This run uses the ASAP7 PDK with modified .lib files. The gates' delay, capacitance and power values were changed, so the results differ from those of the original ASAP7. The other PDK files (.lef, .gds, wire RC) are unchanged.

--- src/rtl/pxie_c2h_read_engine.sv ---
// Card-to-host readback engine: captures a c2h request, prefetches words from
// the RAM read port into a credit-limited FIFO and streams them to TX behind a
// single header beat over a valid/ready handshake.
// Ports:
//   I_PXIE_CLK, I_Rst_n                 clock, async active-low reset
//   I_c2h_addr/len/en                   request from the RX command decoder
//   O_ram_addr, O_ram_rden, I_ram_rdata RAM read port (fixed RAM_LAT latency)
//   O_tx_data/vld/last, I_tx_rdy        TX beat stream
//   O_busy, O_done, O_drop_cnt          status
module pxie_c2h_read_engine #(
  parameter int unsigned RAM_AW     = 16,
  parameter int unsigned RAM_LAT    = 2,
  parameter int unsigned FIFO_DEPTH = 8
) (
  input  logic              I_PXIE_CLK,
  input  logic              I_Rst_n,
  input  logic [15:0]       I_c2h_addr,
  input  logic [15:0]       I_c2h_len,
  input  logic              I_c2h_en,
  output logic [RAM_AW-1:0] O_ram_addr,
  output logic              O_ram_rden,
  input  logic [127:0]      I_ram_rdata,
  output logic [127:0]      O_tx_data,
  output logic              O_tx_vld,
  input  logic              I_tx_rdy,
  output logic              O_tx_last,
  output logic              O_busy,
  output logic              O_done,
  output logic [7:0]        O_drop_cnt
);

  localparam int unsigned DW = 128;
  localparam int unsigned PW = $clog2(FIFO_DEPTH);
  localparam int unsigned CW = PW + 1;
  localparam int unsigned SW = CW + 1;
  localparam logic [15:0] HDR_TAG = 16'heb9d;

  typedef enum logic [1:0] {ST_IDLE, ST_HEAD, ST_DATA, ST_DONE} state_t;

  state_t            r_state;
  state_t            w_state_nxt;
  logic              r_en_q1;
  logic              r_en_q2;
  logic [15:0]       r_addr;
  logic [15:0]       r_len;
  logic [15:0]       r_issued;
  logic [15:0]       r_sent;
  logic [RAM_AW-1:0] r_ram_addr;
  logic [RAM_LAT-1:0] r_vld_pipe;
  logic [CW-1:0]     r_inflight;
  logic [CW-1:0]     r_wr_ptr;
  logic [CW-1:0]     r_rd_ptr;
  logic [DW-1:0]     r_mem [FIFO_DEPTH];
  logic [7:0]        r_drop_cnt;

  logic              w_req_edge;
  logic              w_fifo_wr;
  logic              w_fifo_rd;
  logic              w_empty;
  logic              w_can_read;
  logic              w_xfer;
  logic              w_last_beat;
  logic [CW-1:0]     w_fifo_cnt;
  logic [SW-1:0]     w_occupancy;
  logic [DW-1:0]     w_hdr;

  assign w_req_edge  = r_en_q1 & ~r_en_q2;
  assign w_fifo_cnt  = r_wr_ptr - r_rd_ptr;
  assign w_empty     = (w_fifo_cnt == '0);
  // Reads in flight count against FIFO space so a landing word always has a slot.
  assign w_occupancy = SW'(w_fifo_cnt) + SW'(r_inflight);
  assign w_can_read  = (r_issued < r_len) && (w_occupancy < SW'(FIFO_DEPTH));
  assign w_fifo_wr   = r_vld_pipe[RAM_LAT-1];
  assign w_xfer      = O_tx_vld & I_tx_rdy;
  assign w_fifo_rd   = (r_state == ST_DATA) && w_xfer;
  assign w_last_beat = (r_sent == r_len - 16'd1);
  assign w_hdr       = {64'h0, HDR_TAG, r_len, 16'h0, r_addr};

  // FSM state register
  always_ff @(posedge I_PXIE_CLK or negedge I_Rst_n) begin
    if (!I_Rst_n) r_state <= ST_IDLE;
    else          r_state <= w_state_nxt;
  end

  // FSM next state
  always_comb begin
    w_state_nxt = r_state;
    case (r_state)
      ST_IDLE: if (w_req_edge) w_state_nxt = ST_HEAD;
      ST_HEAD: if (w_xfer) w_state_nxt = (r_len == 16'd0) ? ST_DONE : ST_DATA;
      ST_DATA: if (w_xfer && w_last_beat) w_state_nxt = ST_DONE;
      ST_DONE: w_state_nxt = ST_IDLE;
      default: w_state_nxt = ST_IDLE;
    endcase
  end

  // FSM outputs; idle decodes to all-zero so reset clears outputs at once
  always_comb begin
    O_tx_vld   = 1'b0;
    O_tx_data  = '0;
    O_tx_last  = 1'b0;
    O_busy     = 1'b0;
    O_done     = 1'b0;
    O_ram_rden = 1'b0;
    O_ram_addr = r_ram_addr;
    O_drop_cnt = r_drop_cnt;
    case (r_state)
      ST_HEAD: begin
        O_tx_vld   = 1'b1;
        O_tx_data  = w_hdr;
        O_tx_last  = (r_len == 16'd0);
        O_busy     = 1'b1;
        O_ram_rden = w_can_read;
      end
      ST_DATA: begin
        O_tx_vld   = ~w_empty;
        O_tx_data  = r_mem[r_rd_ptr[PW-1:0]];
        O_tx_last  = w_last_beat;
        O_busy     = 1'b1;
        O_ram_rden = w_can_read;
      end
      ST_DONE: begin
        O_done = 1'b1;
        O_busy = 1'b1;
      end
      default: ;
    endcase
  end

  // Request capture, counters, read tracking and FIFO pointers
  always_ff @(posedge I_PXIE_CLK or negedge I_Rst_n) begin
    if (!I_Rst_n) begin
      r_en_q1    <= 1'b0;
      r_en_q2    <= 1'b0;
      r_addr     <= '0;
      r_len      <= '0;
      r_issued   <= '0;
      r_sent     <= '0;
      r_ram_addr <= '0;
      r_vld_pipe <= '0;
      r_inflight <= '0;
      r_wr_ptr   <= '0;
      r_rd_ptr   <= '0;
      r_drop_cnt <= '0;
    end else begin
      r_en_q1 <= I_c2h_en;
      r_en_q2 <= r_en_q1;
      if (r_state == ST_IDLE && w_req_edge) begin
        r_addr     <= I_c2h_addr;
        r_len      <= I_c2h_len;
        r_issued   <= '0;
        r_sent     <= '0;
        r_ram_addr <= RAM_AW'(I_c2h_addr);
      end else begin
        if (O_ram_rden) begin
          r_issued   <= r_issued + 16'd1;
          r_ram_addr <= r_ram_addr + RAM_AW'(1);
        end
        if (w_fifo_rd) r_sent <= r_sent + 16'd1;
      end
      if (w_req_edge && r_state != ST_IDLE && r_drop_cnt != 8'hFF)
        r_drop_cnt <= r_drop_cnt + 8'd1;
      // Valid bits march alongside the RAM pipeline; the oldest marks a landing word.
      r_vld_pipe <= RAM_LAT'({r_vld_pipe, O_ram_rden});
      r_inflight <= r_inflight + CW'(O_ram_rden) - CW'(w_fifo_wr);
      if (w_fifo_wr) r_wr_ptr <= r_wr_ptr + CW'(1);
      if (w_fifo_rd) r_rd_ptr <= r_rd_ptr + CW'(1);
    end
  end

  // FIFO storage
  always_ff @(posedge I_PXIE_CLK) begin
    if (w_fifo_wr) r_mem[r_wr_ptr[PW-1:0]] <= I_ram_rdata;
  end

endmodule

--- config.mk ---
export PLATFORM = asap7
export DESIGN_NAME = pxie_c2h_read_engine
export DESIGN_NICKNAME = d
export VERILOG_FILES = /design/src/rtl/pxie_c2h_read_engine.sv
export SDC_FILE = /design/constraint.sdc
export NUM_CORES = 1
export LEC_CHECK = 0
export BC_NLDM_LIB_FILES = /design/modified/asap7sc7p5t_AO_RVT_FF_nldm_211120.lib /design/modified/asap7sc7p5t_INVBUF_RVT_FF_nldm_220122.lib /design/modified/asap7sc7p5t_OA_RVT_FF_nldm_211120.lib /design/modified/asap7sc7p5t_SIMPLE_RVT_FF_nldm_211120.lib /design/modified/asap7sc7p5t_SEQ_RVT_FF_nldm_220123.lib
export BUFFER_PORTS_ARGS = -buffer_cell BUFx2_ASAP7_75t_R
export CAP_MARGIN = 20
export CORE_ASPECT_RATIO = 0.9
export CORE_UTILIZATION = 61
export CORNER = BC
export CTS_CLUSTER_SIZE = 10
export DETAILED_ROUTE_END_ITERATION = 10
export GPL_ROUTABILITY_DRIVEN = 0
export PLACE_DENSITY = 0.82
export REMOVE_ABC_BUFFERS = 1
export SKIP_CTS_REPAIR_TIMING = 1
export SYNTH_ARGS = -nofsm -noshare
export SYNTH_HDL_FRONTEND = slang
export SYNTH_SLANG_ARGS = --single-unit
--- constraint.sdc ---
# times in ps, capacitances in fF
create_clock -name I_PXIE_CLK -period 470 [get_ports I_PXIE_CLK]
set_input_delay 117.5 -clock I_PXIE_CLK [delete_from_list [all_inputs] [get_ports I_PXIE_CLK]]
set_output_delay 117.5 -clock I_PXIE_CLK [all_outputs]
set_load 0.5 [all_outputs]
--- asap7_excerpts/config.mk ---
# Some lines of asap7/config.mk
# A value set with ?= is a default, which the design's own settings replace.
export DONT_USE_CELLS          = *x1p*_ASAP7* *xp*_ASAP7*
export DONT_USE_CELLS          += SDF* ICG*
export IO_PLACER_H             ?= M4
export IO_PLACER_V             ?= M5
export PLACE_DENSITY ?= 0.60
export MIN_ROUTING_LAYER       ?= M2
export MIN_CLK_ROUTING_LAYER   ?= M4
export MAX_ROUTING_LAYER       ?= M7
--- asap7_excerpts/tech.lef ---
# Some lines of asap7/lef/asap7_tech_1x_201209.lef
LAYER M2
  TYPE ROUTING ;
  DIRECTION HORIZONTAL ;
  WIDTH 0.018 ;
  PITCH 0.045 0.036 ;
END M2
LAYER M3
  TYPE ROUTING ;
  DIRECTION VERTICAL ;
  PITCH 0.036 ;
  WIDTH 0.018 ;
END M3
LAYER M4
  TYPE ROUTING ;
  DIRECTION HORIZONTAL ;
  PITCH 0.048 ;
  WIDTH 0.024 ;
END M4
LAYER M5
  TYPE ROUTING ;
  DIRECTION VERTICAL ;
  PITCH 0.048 ;
  WIDTH 0.024 ;
END M5
LAYER M6
  TYPE ROUTING ;
  DIRECTION HORIZONTAL ;
  PITCH 0.064 ;
  WIDTH 0.032 ;
END M6
LAYER M7
  TYPE ROUTING ;
  DIRECTION VERTICAL ;
  PITCH 0.064 ;
  WIDTH 0.032 ;
  TYPE ROUTING ;
  DIRECTION VERTICAL ;
END M7
# Some lines of asap7/lef/asap7sc7p5t_28_R_1x_220121a.lef
SITE asap7sc7p5t
  CLASS CORE ;
  SIZE 0.054 BY 0.270 ;
END asap7sc7p5t
--- asap7_excerpts/setRC.tcl ---
# Some lines of asap7/setRC.tcl
# Resistance in kohm and capacitance in fF, per um of wire. Final timing uses extracted values instead.
set_layer_rc -layer M2 -resistance 4.62311E-02 -capacitance 1.84542E-01
set_layer_rc -layer M3 -resistance 3.63251E-02 -capacitance 1.53955E-01
set_layer_rc -layer M4 -resistance 2.03083E-02 -capacitance 1.89434E-01
set_layer_rc -layer M5 -resistance 1.93005E-02 -capacitance 1.71593E-01
set_layer_rc -layer M6 -resistance 1.18619E-02 -capacitance 1.76146E-01
set_layer_rc -layer M7 -resistance 1.25311E-02 -capacitance 1.47030E-01
set_wire_rc -signal -resistance 3.23151E-02 -capacitance 1.73323E-01
set_wire_rc -clock -resistance 5.13971E-02 -capacitance 1.44549E-01
--- asap7_excerpts/modified/cells.lib ---
/* modified .lib (not the original values) */
/* Excerpt of the modified library that the flow read. It holds, for a selection of cell families,
   the type with the most instances after synthesis of the first run. It also covers part of the
   worst setup path after layout of the first run. Some of that path's arcs have their delay table,
   with only the index points near the path's slews and loads. Of an arc's conditions, only those
   that set its delay on the path are kept. Further tables are examples, with their first few index
   points only. Units and nominal conditions, the same in each file, are given once. Other cells,
   attributes and tables are omitted. */
/* /design/modified/asap7sc7p5t_AO_RVT_FF_nldm_211120.lib (modified) */
library (asap7sc7p5t_AO_RVT_FF_nldm_211120) {
  delay_model : table_lookup;
  capacitive_load_unit (1,ff);
  leakage_power_unit : "1pW";
  time_unit : "1ps";
  voltage_unit : "1V";
  nom_voltage : 0.77;
  lu_table_template (delay_template_7x7_x1) {
    variable_1 : input_net_transition;
    variable_2 : total_output_net_capacitance;
  }
  power_lut_template (power_template_7x7_x1) {
    variable_1 : input_transition_time;
    variable_2 : total_output_net_capacitance;
  }
  cell (AO21x1_ASAP7_75t_R) {
    area : 0.08748;
    leakage_power () {
      value : 150.908;
    }
    pin (Y) {
      direction : output;
      function : "(A1 * A2) + (B)";
      timing () {
        related_pin : "A1";
        timing_sense : positive_unate;
        timing_type : combinational;
        cell_rise (delay_template_7x7_x1) {
          index_1 ("5, 10, 20");
          index_2 ("0.72, 1.44");
          values ( \
            "13.0438, 15.4501", \
            "13.9726, 16.3828", \
            "15.5103, 17.9647" \
          );
        }
      }
      internal_power () {
        related_pin : "B";
        when : "(!A1 * !A2)";
        rise_power (power_template_7x7_x1) {
          index_1 ("5, 10, 20");
          index_2 ("0.72, 1.44, 2.88");
          values ( \
            "0.112107, 0.117381, 0.121954", \
            "0.106724, 0.111064, 0.115798", \
            "0.103572, 0.107506, 0.112505" \
          );
        }
      }
    }
    pin (A1) {
      direction : input;
      capacitance : 0.675809;
    }
    pin (A2) {
      direction : input;
      capacitance : 0.691249;
    }
    pin (B) {
      direction : input;
      capacitance : 0.691565;
    }
  }
}
/* /design/modified/asap7sc7p5t_INVBUF_RVT_FF_nldm_220122.lib (modified) */
library (asap7sc7p5t_INVBUF_RVT_FF_nldm_211120) {
  lu_table_template (delay_template_7x7_x1) {
    variable_1 : input_net_transition;
    variable_2 : total_output_net_capacitance;
  }
  cell (BUFx16f_ASAP7_75t_R) {
    area : 0.32076;
    pin (Y) {
      direction : output;
      function : "A";
      timing () {
        related_pin : "A";
        timing_sense : positive_unate;
        timing_type : combinational;
        cell_fall (delay_template_7x7_x1) {
          index_1 ("10, 20, 40");
          index_2 ("46.08, 92.16");
          values ( \
            "24.8809, 33.3248", \
            "28.1889, 36.63", \
            "33.6902, 42.195" \
          );
        }
      }
    }
    pin (A) {
      direction : input;
      capacitance : 3.79235;
    }
  }
  cell (BUFx2_ASAP7_75t_R) {
    area : 0.0729;
    leakage_power () {
      value : 95.6765;
    }
    pin (Y) {
      direction : output;
      function : "A";
    }
    pin (A) {
      direction : input;
      capacitance : 0.842481;
    }
  }
  cell (BUFx3_ASAP7_75t_R) {
    area : 0.08748;
    pin (Y) {
      direction : output;
      function : "A";
      timing () {
        related_pin : "A";
        timing_sense : positive_unate;
        timing_type : combinational;
        cell_fall (delay_template_7x7_x1) {
          index_1 ("10, 20, 40");
          index_2 ("2.88, 5.76");
          values ( \
            "15.8628, 18.6537", \
            "19.0357, 21.8319", \
            "23.8893, 26.8095" \
          );
        }
      }
    }
    pin (A) {
      direction : input;
      capacitance : 1.01253;
    }
  }
  cell (INVx1_ASAP7_75t_R) {
    area : 0.04374;
    leakage_power () {
      value : 40.1179;
    }
    pin (Y) {
      direction : output;
      function : "!A";
      timing () {
        related_pin : "A";
        timing_sense : negative_unate;
        timing_type : combinational;
        cell_rise (delay_template_7x7_x1) {
          index_1 ("5, 10, 20");
          index_2 ("0.72, 1.44, 2.88");
          values ( \
            "3.29476, 4.54755, 7.0007", \
            "4.23236, 5.61434, 8.05645", \
            "5.55926, 7.39494, 10.2876" \
          );
        }
      }
    }
    pin (A) {
      direction : input;
      capacitance : 0.957202;
    }
  }
}
/* /design/modified/asap7sc7p5t_OA_RVT_FF_nldm_211120.lib (modified) */
library (asap7sc7p5t_OA_RVT_FF_nldm_211120) {
  lu_table_template (delay_template_7x7_x1) {
    variable_1 : input_net_transition;
    variable_2 : total_output_net_capacitance;
  }
  cell (OA211x2_ASAP7_75t_R) {
    area : 0.11664;
    leakage_power () {
      value : 125.252;
    }
    pin (Y) {
      direction : output;
      function : "(A1 * B * C) + (A2 * B * C)";
      timing () {
        related_pin : "B";
        timing_sense : positive_unate;
        timing_type : combinational;
        when : "(A1 * !A2 * C)";
        cell_rise (delay_template_7x7_x1) {
          index_1 ("10, 20, 40");
          index_2 ("1.44, 2.88");
          values ( \
            "15.9636, 18.1469", \
            "17.5862, 19.77", \
            "20.1252, 22.3275" \
          );
        }
      }
    }
    pin (A1) {
      direction : input;
      capacitance : 0.611518;
    }
    pin (A2) {
      direction : input;
      capacitance : 0.644573;
    }
    pin (B) {
      direction : input;
      capacitance : 0.493829;
    }
    pin (C) {
      direction : input;
      capacitance : 0.505405;
    }
  }
}
/* /design/modified/asap7sc7p5t_SIMPLE_RVT_FF_nldm_211120.lib (modified) */
library (asap7sc7p5t_SIMPLE_RVT_FF_nldm_250407) {
  lu_table_template (delay_template_7x7) {
    variable_1 : input_net_transition;
    variable_2 : total_output_net_capacitance;
  }
  power_lut_template (power_template_7x7) {
    variable_1 : input_transition_time;
    variable_2 : total_output_net_capacitance;
  }
  cell (AND3x1_ASAP7_75t_R) {
    area : 0.08748;
    cell_leakage_power : 85.7615;
    leakage_power () {
      value : 85.7615;
    }
    pin (Y) {
      direction : output;
      function : "(A * B * C)";
      timing () {
        related_pin : "C";
        timing_sense : positive_unate;
        timing_type : combinational;
        cell_rise (delay_template_7x7) {
          index_1 ("5, 10");
          index_2 ("1.44, 2.88, 5.76, 11.52");
          values ( \
            "15.0019, 18.3855, 24.4649, 36.0506", \
            "15.5073, 18.8928, 24.9664, 36.5653" \
          );
        }
      }
    }
    pin (A) {
      direction : input;
      capacitance : 0.633722;
    }
    pin (B) {
      direction : input;
      capacitance : 0.594074;
    }
    pin (C) {
      direction : input;
      capacitance : 0.626054;
    }
  }
  cell (FAx1_ASAP7_75t_R) {
    area : 0.20412;
    cell_leakage_power : 186.15;
    leakage_power () {
      value : 186.15;
    }
    pin (CON) {
      direction : output;
      function : "(!A * !B) + (!A * !CI) + (!B * !CI)";
      timing () {
        related_pin : "A";
        timing_sense : negative_unate;
        timing_type : combinational;
        cell_rise (delay_template_7x7) {
          index_1 ("5, 10, 20");
          index_2 ("0.72, 1.44, 2.88");
          values ( \
            "10.2537, 13.013, 18.471", \
            "11.2423, 14.0109, 19.4851", \
            "13.0508, 15.8192, 21.3072" \
          );
        }
      }
    }
    pin (SN) {
      direction : output;
      function : "(A * B * !CI) + (A * !B * CI) + (!A * B * CI) + (!A * !B * !CI)";
    }
    pin (A) {
      direction : input;
      capacitance : 1.98198;
    }
    pin (B) {
      direction : input;
      capacitance : 2.17472;
    }
    pin (CI) {
      direction : input;
      capacitance : 1.60175;
    }
  }
  cell (NAND2x1_ASAP7_75t_R) {
    area : 0.08748;
    cell_leakage_power : 64.9903;
    leakage_power () {
      value : 64.9903;
    }
    pin (Y) {
      direction : output;
      function : "(!A) + (!B)";
      timing () {
        related_pin : "A";
        timing_sense : negative_unate;
        timing_type : combinational;
        cell_rise (delay_template_7x7) {
          index_1 ("80, 160, 320");
          index_2 ("0.72, 1.44, 2.88");
          values ( \
            "19.233, 22.6671, 28.6085", \
            "27.1366, 31.6942, 39.5162", \
            "40.0605, 45.9076, 55.818" \
          );
        }
      }
    }
    pin (A) {
      direction : input;
      capacitance : 1.53215;
    }
    pin (B) {
      direction : input;
      capacitance : 1.53438;
    }
  }
  cell (NOR2x1_ASAP7_75t_R) {
    area : 0.08748;
    cell_leakage_power : 55.0475;
    leakage_power () {
      value : 55.0475;
    }
    pin (Y) {
      direction : output;
      function : "(!A * !B)";
      timing () {
        related_pin : "A";
        timing_sense : negative_unate;
        timing_type : combinational;
        cell_rise (delay_template_7x7) {
          index_1 ("5, 10");
          index_2 ("0.72, 1.44, 2.88");
          values ( \
            "4.25595, 5.44087, 7.75843", \
            "5.02041, 6.24315, 8.57231" \
          );
        }
      }
      internal_power () {
        related_pin : "B";
        rise_power (power_template_7x7) {
          index_1 ("5, 10, 20");
          index_2 ("0.72, 1.44");
          values ( \
            "0.518672, 0.530658", \
            "0.505345, 0.515285", \
            "0.50299, 0.508033" \
          );
        }
      }
    }
    pin (A) {
      direction : input;
      capacitance : 1.23107;
    }
    pin (B) {
      direction : input;
      capacitance : 1.24773;
    }
  }
  cell (OR3x1_ASAP7_75t_R) {
    area : 0.08748;
    cell_leakage_power : 62.6138;
    leakage_power () {
      value : 62.6138;
    }
    pin (Y) {
      direction : output;
      function : "(A) + (B) + (C)";
      timing () {
        related_pin : "C";
        timing_sense : positive_unate;
        timing_type : combinational;
        cell_rise (delay_template_7x7) {
          index_1 ("5, 10");
          index_2 ("0.72, 1.44");
          values ( \
            "6.75701, 8.07066", \
            "7.69501, 9.00159" \
          );
        }
      }
    }
    pin (A) {
      direction : input;
      capacitance : 0.627547;
    }
    pin (B) {
      direction : input;
      capacitance : 0.58866;
    }
    pin (C) {
      direction : input;
      capacitance : 0.620417;
    }
  }
  cell (TIEHIx1_ASAP7_75t_R) {
    area : 0.04374;
    cell_leakage_power : 0.804307;
    leakage_power () {
      value : 0.804307;
    }
    pin (H) {
      direction : output;
      function : "1";
    }
  }
  cell (XNOR2x2_ASAP7_75t_R) {
    area : 0.16038;
    cell_leakage_power : 192.956;
    leakage_power () {
      value : 192.956;
    }
    pin (Y) {
      direction : output;
      function : "(A * B) + (!A * !B)";
      timing () {
        related_pin : "A";
        timing_sense : non_unate;
        timing_type : combinational;
        cell_rise (delay_template_7x7) {
          index_1 ("5, 10, 20");
          index_2 ("1.44, 2.88");
          values ( \
            "18.2471, 20.2424", \
            "19.2638, 21.2639", \
            "21.0434, 23.0409" \
          );
        }
      }
    }
    pin (A) {
      direction : input;
      capacitance : 1.52596;
    }
    pin (B) {
      direction : input;
      capacitance : 1.43022;
    }
  }
}
/* /design/modified/asap7sc7p5t_SEQ_RVT_FF_nldm_220123.lib (modified) */
library (asap7sc7p5t_SEQ_RVT_FF_nldm_220123) {
  lu_table_template (delay_template_7x7) {
    variable_1 : input_net_transition;
    variable_2 : total_output_net_capacitance;
  }
  power_lut_template (passive_power_template_7x1) {
    variable_1 : input_transition_time;
  }
  cell (DFFASRHQNx1_ASAP7_75t_R) {
    area : 0.37908;
    pin (QN) {
      direction : output;
      function : "IQN";
      timing () {
        related_pin : "CLK";
        timing_sense : non_unate;
        timing_type : rising_edge;
        cell_fall (delay_template_7x7) {
          index_1 ("5, 10");
          index_2 ("2.88, 5.76");
          values ( \
            "35.535, 42.8563", \
            "36.7038, 44.0229" \
          );
        }
      }
    }
    pin (CLK) {
      direction : input;
      capacitance : 0.553467;
    }
    pin (D) {
      direction : input;
      capacitance : 0.685772;
    }
    pin (RESETN) {
      direction : input;
      capacitance : 0.8832;
    }
    pin (SETN) {
      direction : input;
      capacitance : 1.28091;
    }
    ff (IQN,IQNN) {
      clear : "!SETN";
      clocked_on : "CLK";
      next_state : "!D";
      preset : "!RESETN";
    }
  }
  cell (DFFHQNx1_ASAP7_75t_R) {
    area : 0.2916;
    leakage_power () {
      value : 253.173;
    }
    pin (QN) {
      direction : output;
      function : "IQN";
    }
    pin (CLK) {
      direction : input;
      capacitance : 0.574211;
      internal_power () {
        when : "(!D * !QN)";
        fall_power (passive_power_template_7x1) {
          index_1 ("5, 10");
          values ( \
            "0.452562, 0.448909" \
          );
        }
      }
    }
    pin (D) {
      direction : input;
      capacitance : 0.683485;
    }
    ff (IQN,IQNN) {
      clocked_on : "CLK";
      next_state : "!D";
    }
  }
}
(results with the modified .lib)
# Yosys cells after proc, flatten, opt, wreduce, memory -nomap -nowiden
# Memory sizes are Yosys's and may differ from the RTL's.
# Index checks and enable logic that the tools add are counted.
dict set report totals {
  latchBits 0
  reg_bits 106
  mem_count 1
  input_bits 164
  mem_bits_ro 0
  elab_cells 73
  output_inout_bits 157
  ram_bits 1024
}
dict set report op_classes {
  n_bitwise 4
  n_addsub 11
  div_mod_pow 0
  magnitude_cmp 2
  eq_ne 8
  reduce_logical 15
  mux 19
  shifts 0
  multipliers 0
}
# memory words width read_ports rd_clocked_by_memory_dff write_ports line_no
set mem_list {}
lappend mem_list {r_mem 8 128 1 0 1 53} ;# logic [DW-1:0] r_mem [FIFO_DEPTH];
# cell n
set op_table {}
lappend op_table {{$pmux 128 s2} 1}
lappend op_table {{$mux 16} 6}
lappend op_table {{$add 16x1->16 const B} 3}
lappend op_table {{$eq 16x16->1} 1}
lappend op_table {{$logic_not 16->1} 1}
lappend op_table {{$lt 16x16->1} 1}
lappend op_table {{$sub 16x1->16 const B} 1}
lappend op_table {{$add 4x1->4 const B} 2}
lappend op_table {{$add 8x1->8 const B} 1}
lappend op_table {{$ne 8x8->1 const B} 1}
lappend op_table {{$pmux 2 s4} 1}
lappend op_table {{$logic_and 1x1->1} 6}
lappend op_table {{$mux 1} 6}
lappend op_table {{$mux 2} 3}
lappend op_table {{$reduce_bool 2->1} 3}
lappend op_table {{$add 4x4->5} 1}
lappend op_table {{$lt 5x4->1 const B} 1}
lappend op_table {{$add 4x1->4} 1}
lappend op_table {{$eq 2x2->1 const B} 2}
lappend op_table {{$logic_not 4->1} 1}
lappend op_table {{$ne 2x2->1 const B} 2}
lappend op_table {{$pmux 1 s2} 2}
lappend op_table {{$sub 4x1->4} 1}
lappend op_table {{$sub 4x4->4} 1}
lappend op_table {{other kinds (8)} 10}

# Logic depth before layout (Yosys ltp)
# Gate-level depths: netlist of the first run.
dict set report depth {
  ltp_word 8
  mapped_depth 18
  mapped_depth_nobuf 14
}

# Least setup slack after synthesis of the first run
# No wires, ideal clock.
dict set report synth_path {
  kind {register to output}
  startpoint {register r_rd_ptr[0]}
  endpoint {output O_ram_rden}
  arrival_time_ps 290.4
  required_time_ps 352.5
  path_buffers 4
  path_stages_with_launch 16
  path_slack_ps 62.2
  cell_sequence {DFFASRHQNx1 BUFx3 BUFx3 INVx1 BUFx2 AND2x2 FAx1 INVx1 FAx1 XNOR2x2 XOR2x2 AO221x1 OR5x1 AO211x2 INVx2 BUFx4f}
}
dict set report synth_between {
  elab_chain_cells 5
}
# item line_no
set synth_rtl {}
lappend synth_rtl {{from (decl)} 52} ;# logic [CW-1:0] r_rd_ptr;
lappend synth_rtl {{from (signal assigned)} 167} ;# if (w_fifo_rd) r_rd_ptr <= r_rd_ptr + CW'(1);
lappend synth_rtl {{$sub 4x4->4} 68} ;# assign w_fifo_cnt = r_wr_ptr - r_rd_ptr;
lappend synth_rtl {{$add 4x4->5} 71} ;# assign w_occupancy = SW'(w_fifo_cnt) + SW'(r_inflight);
lappend synth_rtl {{$lt 5x4->1} 72} ;# assign w_can_read = (r_issued < r_len) && (w_occupancy < SW'(FIFO_DEPTH));
lappend synth_rtl {{$logic_and 1x1->1} 72}
lappend synth_rtl {{$mux 1} 107} ;# case (r_state)
lappend synth_rtl {{to (decl)} 21} ;# output logic O_ram_rden,
# No other way between the ends.

# Worst setup path in the final report of the first run
dict set report layout_path {
  startpoint {register r_rd_ptr[0]}
  endpoint {output O_tx_data[101]}
}
dict set report layout_between {
  elab_chain_cells 2
}
# item line_no
set layout_rtl {}
lappend layout_rtl {{$mem_v2 8x128} --}
lappend layout_rtl {{$pmux 128 s2} 107}
lappend layout_rtl {{to (decl)} 23} ;# output logic [127:0] O_tx_data,
# No other way between the ends.

# Cells and area after synthesis of the first run, for the excerpt's cell types
# cell n total_area_um2
set synth_cell_usage {}
lappend synth_cell_usage {AO21x1 1112 97.278}
lappend synth_cell_usage {NOR2x1 1036 90.629}
lappend synth_cell_usage {DFFHQNx1 1024 298.598}
lappend synth_cell_usage {INVx1 594 25.982}
lappend synth_cell_usage {NAND2x1 518 45.315}
lappend synth_cell_usage {OA211x2 514 59.953}
lappend synth_cell_usage {BUFx2 464 33.826}
lappend synth_cell_usage {OR3x1 270 23.620}
lappend synth_cell_usage {AND3x1 112 9.798}
lappend synth_cell_usage {DFFASRHQNx1 106 40.182}
lappend synth_cell_usage {XNOR2x2 34 5.453}
lappend synth_cell_usage {BUFx3 5 0.437}
lappend synth_cell_usage {FAx1 3 0.612}
lappend synth_cell_usage {TIEHIx1 1 0.044}
lappend synth_cell_usage {{types not in the excerpt (26)} 285 34.073}
lappend synth_cell_usage {total 6078 765.800}

# Worst setup path after layout of the first run, arc by arc
# Extracted parasitics: loads include the wires, and delays are computed at the effective capacitance, not at the whole load.
dict set report layout_path_start {
  kind {register to output}
  launch_clk_at_ps 108.5
}
# cell pins edges wire_delay_in_ps in_slew_ps load_cap_fF arc_delay_ps out_arrival_ps
set layout_path_arcs {}
lappend layout_path_arcs {DFFASRHQNx1 {CLK to QN} {rise to fall} 0.0 9.2 4.25 39.8 148.3}
lappend layout_path_arcs {BUFx3 {A to Y} {fall to fall} 0.3 26.7 5.45 22.1 170.6}
lappend layout_path_arcs {BUFx16f {A to Y} {fall to fall} 2.5 16.3 51.52 23.2 196.3}
lappend layout_path_arcs {BUFx12f {A to Y} {fall to fall} 16.1 55.9 92.06 29.4 241.8}
lappend layout_path_arcs {NAND2x1 {A to Y} {fall to rise} 43.3 140.7 0.59 24.4 309.4}
lappend layout_path_arcs {OA211x2 {B to Y} {rise to rise} 0.0 24.3 0.69 17.0 326.5}
lappend layout_path_arcs {OR3x1 {C to Y} {rise to rise} 0.1 8.6 0.67 7.3 333.9}
lappend layout_path_arcs {AND3x1 {C to Y} {rise to rise} 0.0 6.8 2.92 18.2 352.1}
lappend layout_path_arcs {BUFx2 {A to Y} {rise to rise} 1.2 18.2 0.78 16.0 369.3}
dict set report layout_capture {
  arrival_time_ps 369.4
  required_time_ps 352.5
  path_slack_ps -16.9
}

(results with the modified .lib)
==> results of run 1 <==
[state kept, by name (all words and copies together), names as in the netlist]
| signal | cells |
|---|---|
| r_mem | 1024 |
| O_ram_addr | 16 |
| r_addr | 16 |
| r_issued | 16 |
| r_len | 16 |
| r_sent | 16 |
| O_drop_cnt | 8 |
| r_inflight | 4 |
| r_rd_ptr | 4 |
| r_wr_ptr | 4 |
| r_state | 2 |
| r_vld_pipe | 2 |
| r_en_q1 | 1 |
| r_en_q2 | 1 |
[report_power, final]
| part | switching [uW] | internal (uW) | leakage (uW) | total (uW) |
|---|---|---|---|---|
| logic | 2430 | 2060 | 0.477 | 4490 |
| registers | 47.2 | 2210 | 0.302 | 2250 |
| clock network | 1980 | 2220 | 0.0517 | 4210 |
[cell type report]
type	count	area share (%)
tap	311	1.08
multi-input combinational	3881	43.6
clock inverter	14	0.671
sequential	1130	40.2
timing repair inverter	2	0.0138
clock buffer	154	5.17
timing repair buffer	462	5.61
tie	106	0.550
inverter	595	3.10
[metal layers]
metal | vias to the layer above | global-route usage [%]
M4 | 432 | 3.53
M1 | 20400 | -
M6 | 0 | 0
M2 | 28600 | 32.4
M3 | 3669 | 26.3
M5 | 2 | 3.14
M7 | - | 0
[Yosys cell counts (6+ instances only)]
cell,number,area [sq um]
OA21x2,23,2.35
XNOR2x2,34,5.45
AND2x2,55,4.81
AO32x1,33,3.85
INVx1,594,26.0
OA211x2,514,60.0
OR3x1,270,23.6
OR4x1,14,1.43
NAND2x1,518,45.3
OR5x1,8,0.933
AO21x1,1112,97.3
XOR2x2,21,3.37
BUFx2,464,33.8
AO31x2,17,3.97
OR2x2,26,2.27
AND4x1,9,0.919
AND5x1,6,0.700
DFFHQNx1,1024,299
DFFASRHQNx1,106,40.2
AND3x1,112,9.80
OAI21x1,37,4.32
NOR2x1,1036,90.6
AOI21x1,6,0.700
[logic make-up after synthesis]
logic type                 after synthesis  share of synthesized area, %
and+or+nand+nor                       2058                          23.6
AOI/OAI and AO/OA                     1762                          22.9
DFF                                   1130                          44.2
buffers and inverters                 1066                          7.91
xor gates and xnor gates                55                          1.15
adders and majority gates                6                         0.131
other                                    1                       0.00571
[cell usage in the layout (no fill, tap or decap), types with 9 or more instances in the layout]
cell,n
BUFx8,10
XOR2x2,21
TIEHIx1,106
NAND2x1,513
INVx1,591
XNOR2x2,34
DFFASRHQNx1,106
AO31x2,17
BUFx2,339
BUFx16f,148
AND3x1,106
AO32x1,33
AO21x1,1112
OR3x1,270
AND4x1,9
OAI21x1,37
OA211x2,514
AND2x2,53
NOR2x1,1034
BUFx3,55
DFFHQNx1,1024
OR2x2,26
OR4x1,14
BUFx6f,43
OA21x2,23
[worst register-to-register path: stages (launching register included)]
cell and delay, ps:
DFFASRHQNx1 40, BUFx6f 20, INVx3 5, AND2x4 11, FAx1 12, INVx1 9
FAx1 16, XNOR2x2 28, XOR2x2 18, AO221x1 22, OR5x1 24, AO211x2 28
BUFx3 20, BUFx3 48, OR2x2 29, FAx1 15, XNOR2x2 25, XNOR2x2 18
[worst paths after layout]
kind,from,slack [ps],to
setup / recovery,r_rd_ptr[0]$_DFFE_PN0P_,-17,O_tx_data[101]
hold / removal,I_c2h_en,9,r_en_q1$_DFF_PN0_
setup reg to reg,r_rd_ptr[0]$_DFFE_PN0P_,71,r_inflight[2]$_DFF_PN0_
hold reg to reg,r_vld_pipe[0]$_DFF_PN0_,22,r_vld_pipe[1]$_DFF_PN0_
max in group asynchronous,I_Rst_n,339,r_addr[6]$_DFFE_PN0P_
min in group asynchronous,I_Rst_n,31,r_len[10]$_DFFE_PN0P_
[per-stage QoR]
| stage | util (%) | area, sq um | cells |
|---|---|---|---|
| 2_1_floorplan | - | 736 | 5712 |
| 3_3_place_gp | 62.4 | 779 | 6426 |
| 3_5_place_dp | 62.4 | 780 | 6427 |
| 4_1_cts | 66.3 | 829 | 6595 |
| 5_1_grt | 67.5 | 843 | 6655 |
| 6_report | 67.5 | 843 | 6655 |
==> metrics.md, run 1 <==
| Metric | Value |
|---|---|
| Status | `complete, but fails checks` |
| Routed via count | `53100` |
| WP buf/inv | `4` |
| Relative slew slack | `-4.73%` |
| Per-cell routed wire length | `2.52 um` |
| Area Overhead vs Synth | `10.1%` |
| Initial Util | `61.3%` |
| Reg area | `roughly 340 sq um` |
| Period utilization | `104%` |
| Worst setup path category | `reg2out` |
| Crit path DAT | `between 300 and 400 ps` |
| Initial drt markers | `1278` |
| Largest net degree at the start of global routing | `282` |
| Row count | `roughly 120` |
| Hold Crit Class | `in2reg` |
| Worst setup margin | `-16.9 ps` |
| WL M2 | `6130 um` |
| DRC Markers | `0` |
| First-pass DRT Iterations | `4` |
| Vias per cell | `7.98` |
| Syn Std Cell Area | `approximately 770 sq um` |
| CP delay by family, top | `buffers and inverters` |
| Total Routing Usage GR | `13.4%` |
| Worst-Margin Slew | `335 ps` |
| DR top layer | `M6` |
| CP max-delay cell | `DFFASRHQNx1` |
| I/O pin count | `321` |
| Crit path max fanout | `79` |
| Required time of the critical path | `353 ps` |
| PwrDens | `13000 nW/um^2` |
| DP Wirelength | `9200 um` |
| CTS Buffer Depth | `3` |
| Async SR Flop Fraction | `under 10%` |
| Hold Path Cell Cnt | `1` |
| Total leakage power | `0.831 uW` |
| #FFs+latches synth | `1130` |
| Core area | `1250 sq um` |
| Post-synthesis sequential area ratio | `44.2%` |
| Min Hold Slack | `8.80 ps` |
| Unique cell type count in the Yosys netlist | `40` |
| FMAX | `2.05 GHz` |
| Total CTS buffers | `130` |
| Final wirelength | `16800 um` |
| Skew-Pair Late Insertion Delay | `114 ps` |
| Violations in the final reports | `slew limit, setup timing` |
| Levels on crit path | `8` |
| CTS tree | `done` |
| Maxcap violations | `0` |
| Slew Viols, Final | `24` |
| M4 WL post-DR | `2240 um` |
| Peak VDD IR | `roughly 7.3 mV` |
| Setup tns final | `-100 ps` |
| Final setup fails | `11` |
| Final clock skew | `roughly 15 ps` |
| Unrepaired setup endpoints after global routing | `yes` |
| Total Power | `roughly 11000 uW` |
| Footprint of the multi-input gates | `368 sq um` |
| Nets | `6475` |
| Die Span X | `39.3 um` |
| Worst slack at placement | `about 71 ps` |
| Die Ht | `approximately 36 um` |
| Worst path max stage delay | `40 ps` |
| Wire length on M3 | `7860 um` |
| Overflow after GRT | `0` |
| Global-route wire length before repair | `~25000 um` |
| Htree depth | `4` |
| Clk sink count | `between 1000 and 1500` |
| Vias in the first global route | `47000` |
| Post-route ant nets | `0` |
| Critical-path cell list | `BUFx3, BUFx16f, BUFx12f, NAND2x1, OA211x2, OR3x1, AND3x1, BUFx2` |
| Mapped Cells | `6078` |
| Hold Fails Final Rpt | `0` |
| Fraction of layout cells with a size suffix above 1 | `21.2%` |
| Full die area | `1400 sq um` |
| Main synth FF type | `DFFHQNx1` |
| Clock transition at the registers of the reported paths | `9 ps` |
| Antenna diodes | `0` |
| Setup crit end kind | `output port` |
| Input/output buffers | `320` |
| Yosys warns | `1` |
| CP startpoint kind | `flip-flop` |
| Filler cells | `5952` |
| Syn Area/Cell | `0.126 sq um` |
| CTS root buf | `BUFx8` |
| R2R depth | `17` |
| Min Tclk post-route | `487 ps` |
No activity file was read; power rests on OpenSTA's default activity.
==> run 2, diff against run 1 <==
Settings changed: CORE_UTILIZATION 61 to 55, PLACE_DENSITY 0.82 to 0.75.
(results with the modified .lib)
==> run 2 against run 1 <==
Against the previous run:
- the run still ends with slew limit, setup timing unresolved
- non-clock buffer count up 6
- clock power is 1% lower
- sequential share of layout area is 0.097 points lower
- critical endpoint is now O_tx_data[55]
- largest cell class unchanged
- combinational power increased by 2%
- cell count increased by 0.24%
- critical path depth increased by 1
==> metrics.md, run 2 (synthesized netlist as in run 1, its figures left out) <==
| Metric | Value |
|---|---|
| Largest net degree at the start of global routing | `about 280` |
| Nets | `approximately 6500` |
| Skew-Pair Late Insertion Delay | `111 ps` |
| Hold Path Cell Cnt | `1` |
| Hold Crit Class | `in2reg` |
| Period utilization | `113%` |
| Status | `complete, but fails checks` |
| Relative slew slack | `-19.9%` |
| Filler cells | `slightly below 7000` |
| FMAX | `around 1.9 GHz` |
| Worst-Margin Slew | `384 ps` |
| Hold path endpoint | `r_en_q1$_DFF_PN0_` |
| PwrDens | `13000 nW/um^2` |
| Violations in the final reports | `slew limit, setup timing` |
| Commonest non-fill, non-tap cells in the layout | `AO21x1 (1112), NOR2x1 (1034), DFFHQNx1 (1024)` |
| DRC Markers | `0` |
| Vias in the first global route | `~46000` |
| Hold Fails Final Rpt | `0` |
| Clock group share of total power | `37.7%` |
| Clock transition at the registers of the reported paths | `10 ps` |
| DP Wirelength | `9350 um` |
| Maxcap violations | `0` |
| Worst setup margin | `-60.7 ps` |
| Worst R2R End | `r_inflight[2]$_DFF_PN0_` |
| Routed via count | `52800` |
| Setup crit end kind | `output port` |
| R2R depth | `16` |
| Clk sink count | `1130` |
| Vias per cell | `about 7.9` |
| Unrepaired setup endpoints after global routing | `yes` |
| Setup slack, reg-to-reg | `76 ps` |
| Required time of the critical path | `353 ps` |
| Sequential power share | `20.5%` |
| Crit path max fanout | `49` |
| Reg2Reg Launch Point | `r_rd_ptr[1]$_DFFE_PN0P_` |
| Die Span X | `41.3 um` |
| Total Power | `between 10000 and 15000 uW` |
| Min Tclk post-route | `about 530 ps` |
| Worst Hold Launch | `I_c2h_en` |
| Gate power share | `between 40% and 50%` |
| Final setup fails | `85` |
| Global-route wire length before repair | `24800 um` |
| Final wirelength | `17000 um` |
| Commonest non-fill, non-tap cell in the layout | `AO21x1` |
| Fraction of layout cells with a size suffix above 1 | `21.4%` |
| Worst setup path category | `reg2out` |
| CTS tree | `done` |
| CP startpoint kind | `flip-flop` |
| Worst slack at placement | `67.7 ps` |
| Initial drt markers | `1123` |
| First-pass DRT Iterations | `5` |
| I/O pin count | `321` |
| Slew Viols, Final | `33` |
| Total CTS buffers | `130` |
| Initial Util | `55.6%` |
| Input/output buffers | `between 300 and 400` |
| Max reg flops | `1024` |
| Overflow after GRT | `0` |
| Pint | `6590 uW` |
| Htree depth | `4` |
| Row count | `130` |
| CTS root buf | `BUFx8` |
| Area Overhead vs Synth | `10.4%` |
| Total leakage power | `0.834 uW` |
| CTS Buffer Depth | `3` |
| P_sw | `roughly 4400 uW` |
| Total Routing Usage GR | `12.4%` |
| Peak VDD IR | `7.58 mV` |
| Die Ht | `around 37 um` |
| Antenna diodes | `0` |
| Post-route ant nets | `0` |
| Full die area | `1550 sq um` |
| Core area | `1380 sq um` |
| Per-cell routed wire length | `between 2 and 3 um` |
| Final clock skew | `14.2 ps` |
| Sw Share | `40.1%` |
| Crit path DAT | `about 410 ps` |
## run 2: critical path: stages, from the launching register on
cell and delay (ps):
DFFASRHQNx1 50, INVx3 13, BUFx16f 21, BUFx16f 48, BUFx6f 16, OA211x2 21, OA21x2 13, AO21x1 18
AO21x1 17, BUFx2 15
## run 2: routing by layer
metal / wire length, um / GRT usage (%) / part of all wire (%) / up-vias
M1: - / - / - / 20400
M2: 6460 / 30.0 / 38 / 28700
M3: 8020 / 24.4 / 47 / 3227
M4: 1790 / 2.48 / 11 / 456
M5: 673 / 3.63 / 4.0 / 6
M6: 4 / 0 / 0.024 / 2
M7: 7 / 0 / 0.041 / -
## run 2: through the flow
step	util, %	std cells	hold WS [ps]	TNS (ps)	instance area (sq um)
3_3_place_gp	56.6	6437	23.7	0	780
4_1_cts	60.1	6603	-0.497	-2879	829
3_5_place_dp	56.7	6439	23.8	0	781
5_1_grt	61.3	6671	1.47	-2431	845
2_1_floorplan	-	5712	23.3	-546561	736
6_report	61.3	6671	9.87	-1874	845
## run 2: how the worst max path moves through the flow
stage / from / to / depth (start not counted)
6_report: r_rd_ptr[1]$_DFFE_PN0P_ / O_tx_data[55] / 9
5_1_grt: r_rd_ptr[1]$_DFFE_PN0P_ / O_tx_data[55] / 9
4_1_cts: r_rd_ptr[0]$_DFFE_PN0P_ / O_tx_data[110] / 8
3_5_place_dp: r_rd_ptr[0]$_DFFE_PN0P_ / O_tx_data[110] / 8
3_3_place_gp: r_rd_ptr[0]$_DFFE_PN0P_ / O_tx_data[110] / 8
2_1_floorplan: r_rd_ptr[0]$_DFFE_PN0P_ / O_ram_rden / 6
## run 2: cell type report
cell class	instances	area (sq um)	area share, %
Tap cell	326	9.51	1.12
Inverter	595	26.1	3.09
Clock buffer	154	44.3	5.24
Clock inverter	10	3.62	0.428
Timing Repair Buffer	468	49.9	5.91
Sequential cell	1130	339	40.1
Tie cell	106	4.64	0.549
Multi-Input combinational cell	3881	368	43.6
Timing Repair inverter	1	0.0583	0.00690
## run 2: power by group through the flow
stage          Sequential, uW  Combinational, uW  Clock, uW
2_1_floorplan            2530               2330          0
5_1_grt                  2250               4780       4290
6_report                 2260               4600       4150
3_3_place_gp             2310               4100          0
3_5_place_dp             2310               4120          0
4_1_cts                  2250               4140       4160
==> run 3, diff against run 2 <==
Settings changed: PLACE_DENSITY 0.75 to 0.74.
(results with the modified .lib)
==> run 3 against run 2 <==
Against the previous run:
- the run ends with setup timing unresolved
- cell count increased by 0.82%
- clock-buffer cell count rose by 1
- final area increased by 1.3%
- clock skew rose by 0.63 ps
- critical path depth unchanged
- maximum frequency is 12% higher
- critical path type unchanged
- largest power group unchanged
==> metrics.md, run 3 (synthesized netlist as in run 1, its figures left out) <==
| Metric | Value |
|---|---|
| Status | `complete, but fails checks` |
| Violations in the final reports | `setup timing` |
| Total Routing Usage GR | `between 10 and 15%` |
| P_sw | `4560 uW` |
| Hold Crit Class | `in2reg` |
| Slew Viols, Final | `0` |
| Final wirelength | `17400 um` |
| Peak VDD IR | `7.83 mV` |
| Hold Path Cell Cnt | `1` |
| Period utilization | `101%` |
| Total Power | `11300 uW` |
| Htree depth | `4` |
| Min Tclk post-route | `474 ps` |
| Unrepaired setup endpoints after global routing | `yes` |
| Filler cells | `between 6000 and 7000` |
| Sw Share | `40.3%` |
| Post-route ant nets | `0` |
| Die Ht | `37.4 um` |
| Clk sink count | `1130` |
| Per-cell routed wire length | `2.58 um` |
| Wire length on M3 | `8340 um` |
| DP Wirelength | `9470 um` |
| Routed via count | `53000` |
| Fraction of layout cells with a size suffix above 1 | `22.3%` |
| Hold Fails Final Rpt | `0` |
| DRC Markers | `0` |
| Crit path max fanout | `42` |
| Setup slack, reg-to-reg | `100 ps` |
| First-pass DRT Iterations | `5` |
| Worst setup path category | `reg2out` |
| Row count | `between 100 and 150` |
| Sequential power share | `19.9%` |
| Worst Hold Launch | `I_c2h_en` |
| Hold path endpoint | `r_en_q1$_DFF_PN0_` |
| Antenna diodes | `0` |
| Max reg flops | `1024` |
| Total CTS buffers | `130` |
| Pint | `6750 uW` |
| Commonest non-fill, non-tap cells in the layout | `AO21x1 (1112), NOR2x1 (1034), DFFHQNx1 (1024)` |
| Skew-Pair Late Insertion Delay | `roughly 110 ps` |
| FMAX | `2.11 GHz` |
| Critical-path cell list | `BUFx6f, BUFx6f, BUFx16f, BUFx16f, NAND2x1, OA211x2, OR3x1, AND3x1, BUFx2` |
| Relative slew slack | `9.18%` |
| Largest net degree at the start of global routing | `~280` |
| Overflow after GRT | `0` |
| Worst-Margin Slew | `291 ps` |
| Nets | `about 6500` |
| Core area | `1380 sq um` |
| CP startpoint kind | `flip-flop` |
| Worst R2R End | `r_inflight[2]$_DFF_PN0_` |
| Commonest non-fill, non-tap cell in the layout | `AO21x1` |
| Crit path DAT | `357 ps` |
| Final setup fails | `5` |
| R2R depth | `14` |
| Worst path max stage delay | `42 ps` |
| Reg2Reg Launch Point | `r_wr_ptr[0]$_DFFE_PN0P_` |
| Vias per cell | `7.88` |
| Input/output buffers | `320` |
| Setup crit end kind | `output port` |
| Area Overhead vs Synth | `11.7%` |
| Final clock skew | `14.8 ps` |
| Die Span X | `a little over 40 um` |
| Setup tns final | `-11.6 ps` |
| Maxcap violations | `0` |
| Critical path origin | `r_rd_ptr[0]$_DFFE_PN0P_` |
| Total leakage power | `~0.84 uW` |
| CTS Buffer Depth | `3` |
| Clock transition at the registers of the reported paths | `9 ps` |
| Initial drt markers | `1238` |
| CP max-delay cell | `DFFASRHQNx1` |
| WL M2 | `6630 um` |
| Gate power share | `43.4%` |
| Worst setup margin | `-4.35 ps` |
| Required time of the critical path | `353 ps` |
| Global-route wire length before repair | `24600 um` |
| PwrDens | `13200 nW/um^2` |
| CTS tree | `done` |
| CTS root buf | `BUFx8` |
| Vias in the first global route | `46300` |
| M4 WL post-DR | `1790 um` |
| Clock group share of total power | `36.7%` |
| Initial Util | `55.6%` |
| Full die area | `approximately 1500 sq um` |
| I/O pin count | `321` |
-- run 3: worst max path at each step --
stage                           to  slack (ps)  cells past startpoint
finish               O_tx_data[98]          -4                      9
global route        O_tx_data[121]         -13                      6
CTS                     O_ram_rden         -50                     12
detailed placement      O_ram_rden          68                     12
global placement        O_ram_rden          67                     12
floorplan               O_ram_rden       -2413                      6
-- run 3: layer usage --
| layer | track usage, % | vias to the layer above |
|---|---|---|
| M1 | - | 20500 |
| M2 | 29.3 | 28900 |
| M3 | 24.7 | 3070 |
| M4 | 2.60 | 444 |
| M5 | 3.22 | 2 |
| M6 | 0 | 0 |
| M7 | 0 | - |
-- run 3: critical path, delay by kind of cell, from the launching register on --
kind                   cells  cell delay (ps)
AO/OA/AOI/OAI              1               17
buffers and inverters      5               87
flip-flops                 1               42
AND/OR/NAND/NOR            3               47
-- run 3: through the flow --
stage	cell area (sq um)	worst slack, ps	utilization (%)	hold WS, ps	instances
after CTS	829	-49.8	60.1	-0.280	6609
after global placement	780	66.8	56.6	23.4	6442
after detailed placement	781	67.6	56.7	23.4	6445
after global routing	856	-13.0	62.1	2.79	6726
final	856	-4.35	62.1	10.9	6726
after floorplan	736	-2413	-	23.3	5712
-- run 3: power groups by stage --
stage / clock network, uW / logic (uW) / registers [uW]
2_1_floorplan: 0 / 2330 / 2530
3_3_place_gp: 0 / 4070 / 2310
3_5_place_dp: 0 / 4080 / 2310
4_1_cts: 4160 / 4090 / 2250
5_1_grt: 4290 / 5100 / 2250
6_report: 4150 / 4910 / 2250
-- run 3: cell type report --
cell class,instances,area (sq um),area share (%)
tie cells,106,4.64,0.542
clock buffers,155,44.4,5.18
flip-flops and latches,1130,339,39.6
repair inverters,1,0.0583,0.00682
well taps,326,9.51,1.11
repair buffers,523,59.8,6.99
inverters,595,26.1,3.05
clock inverters,9,3.41,0.399
multi-input cells,3881,369,43.1
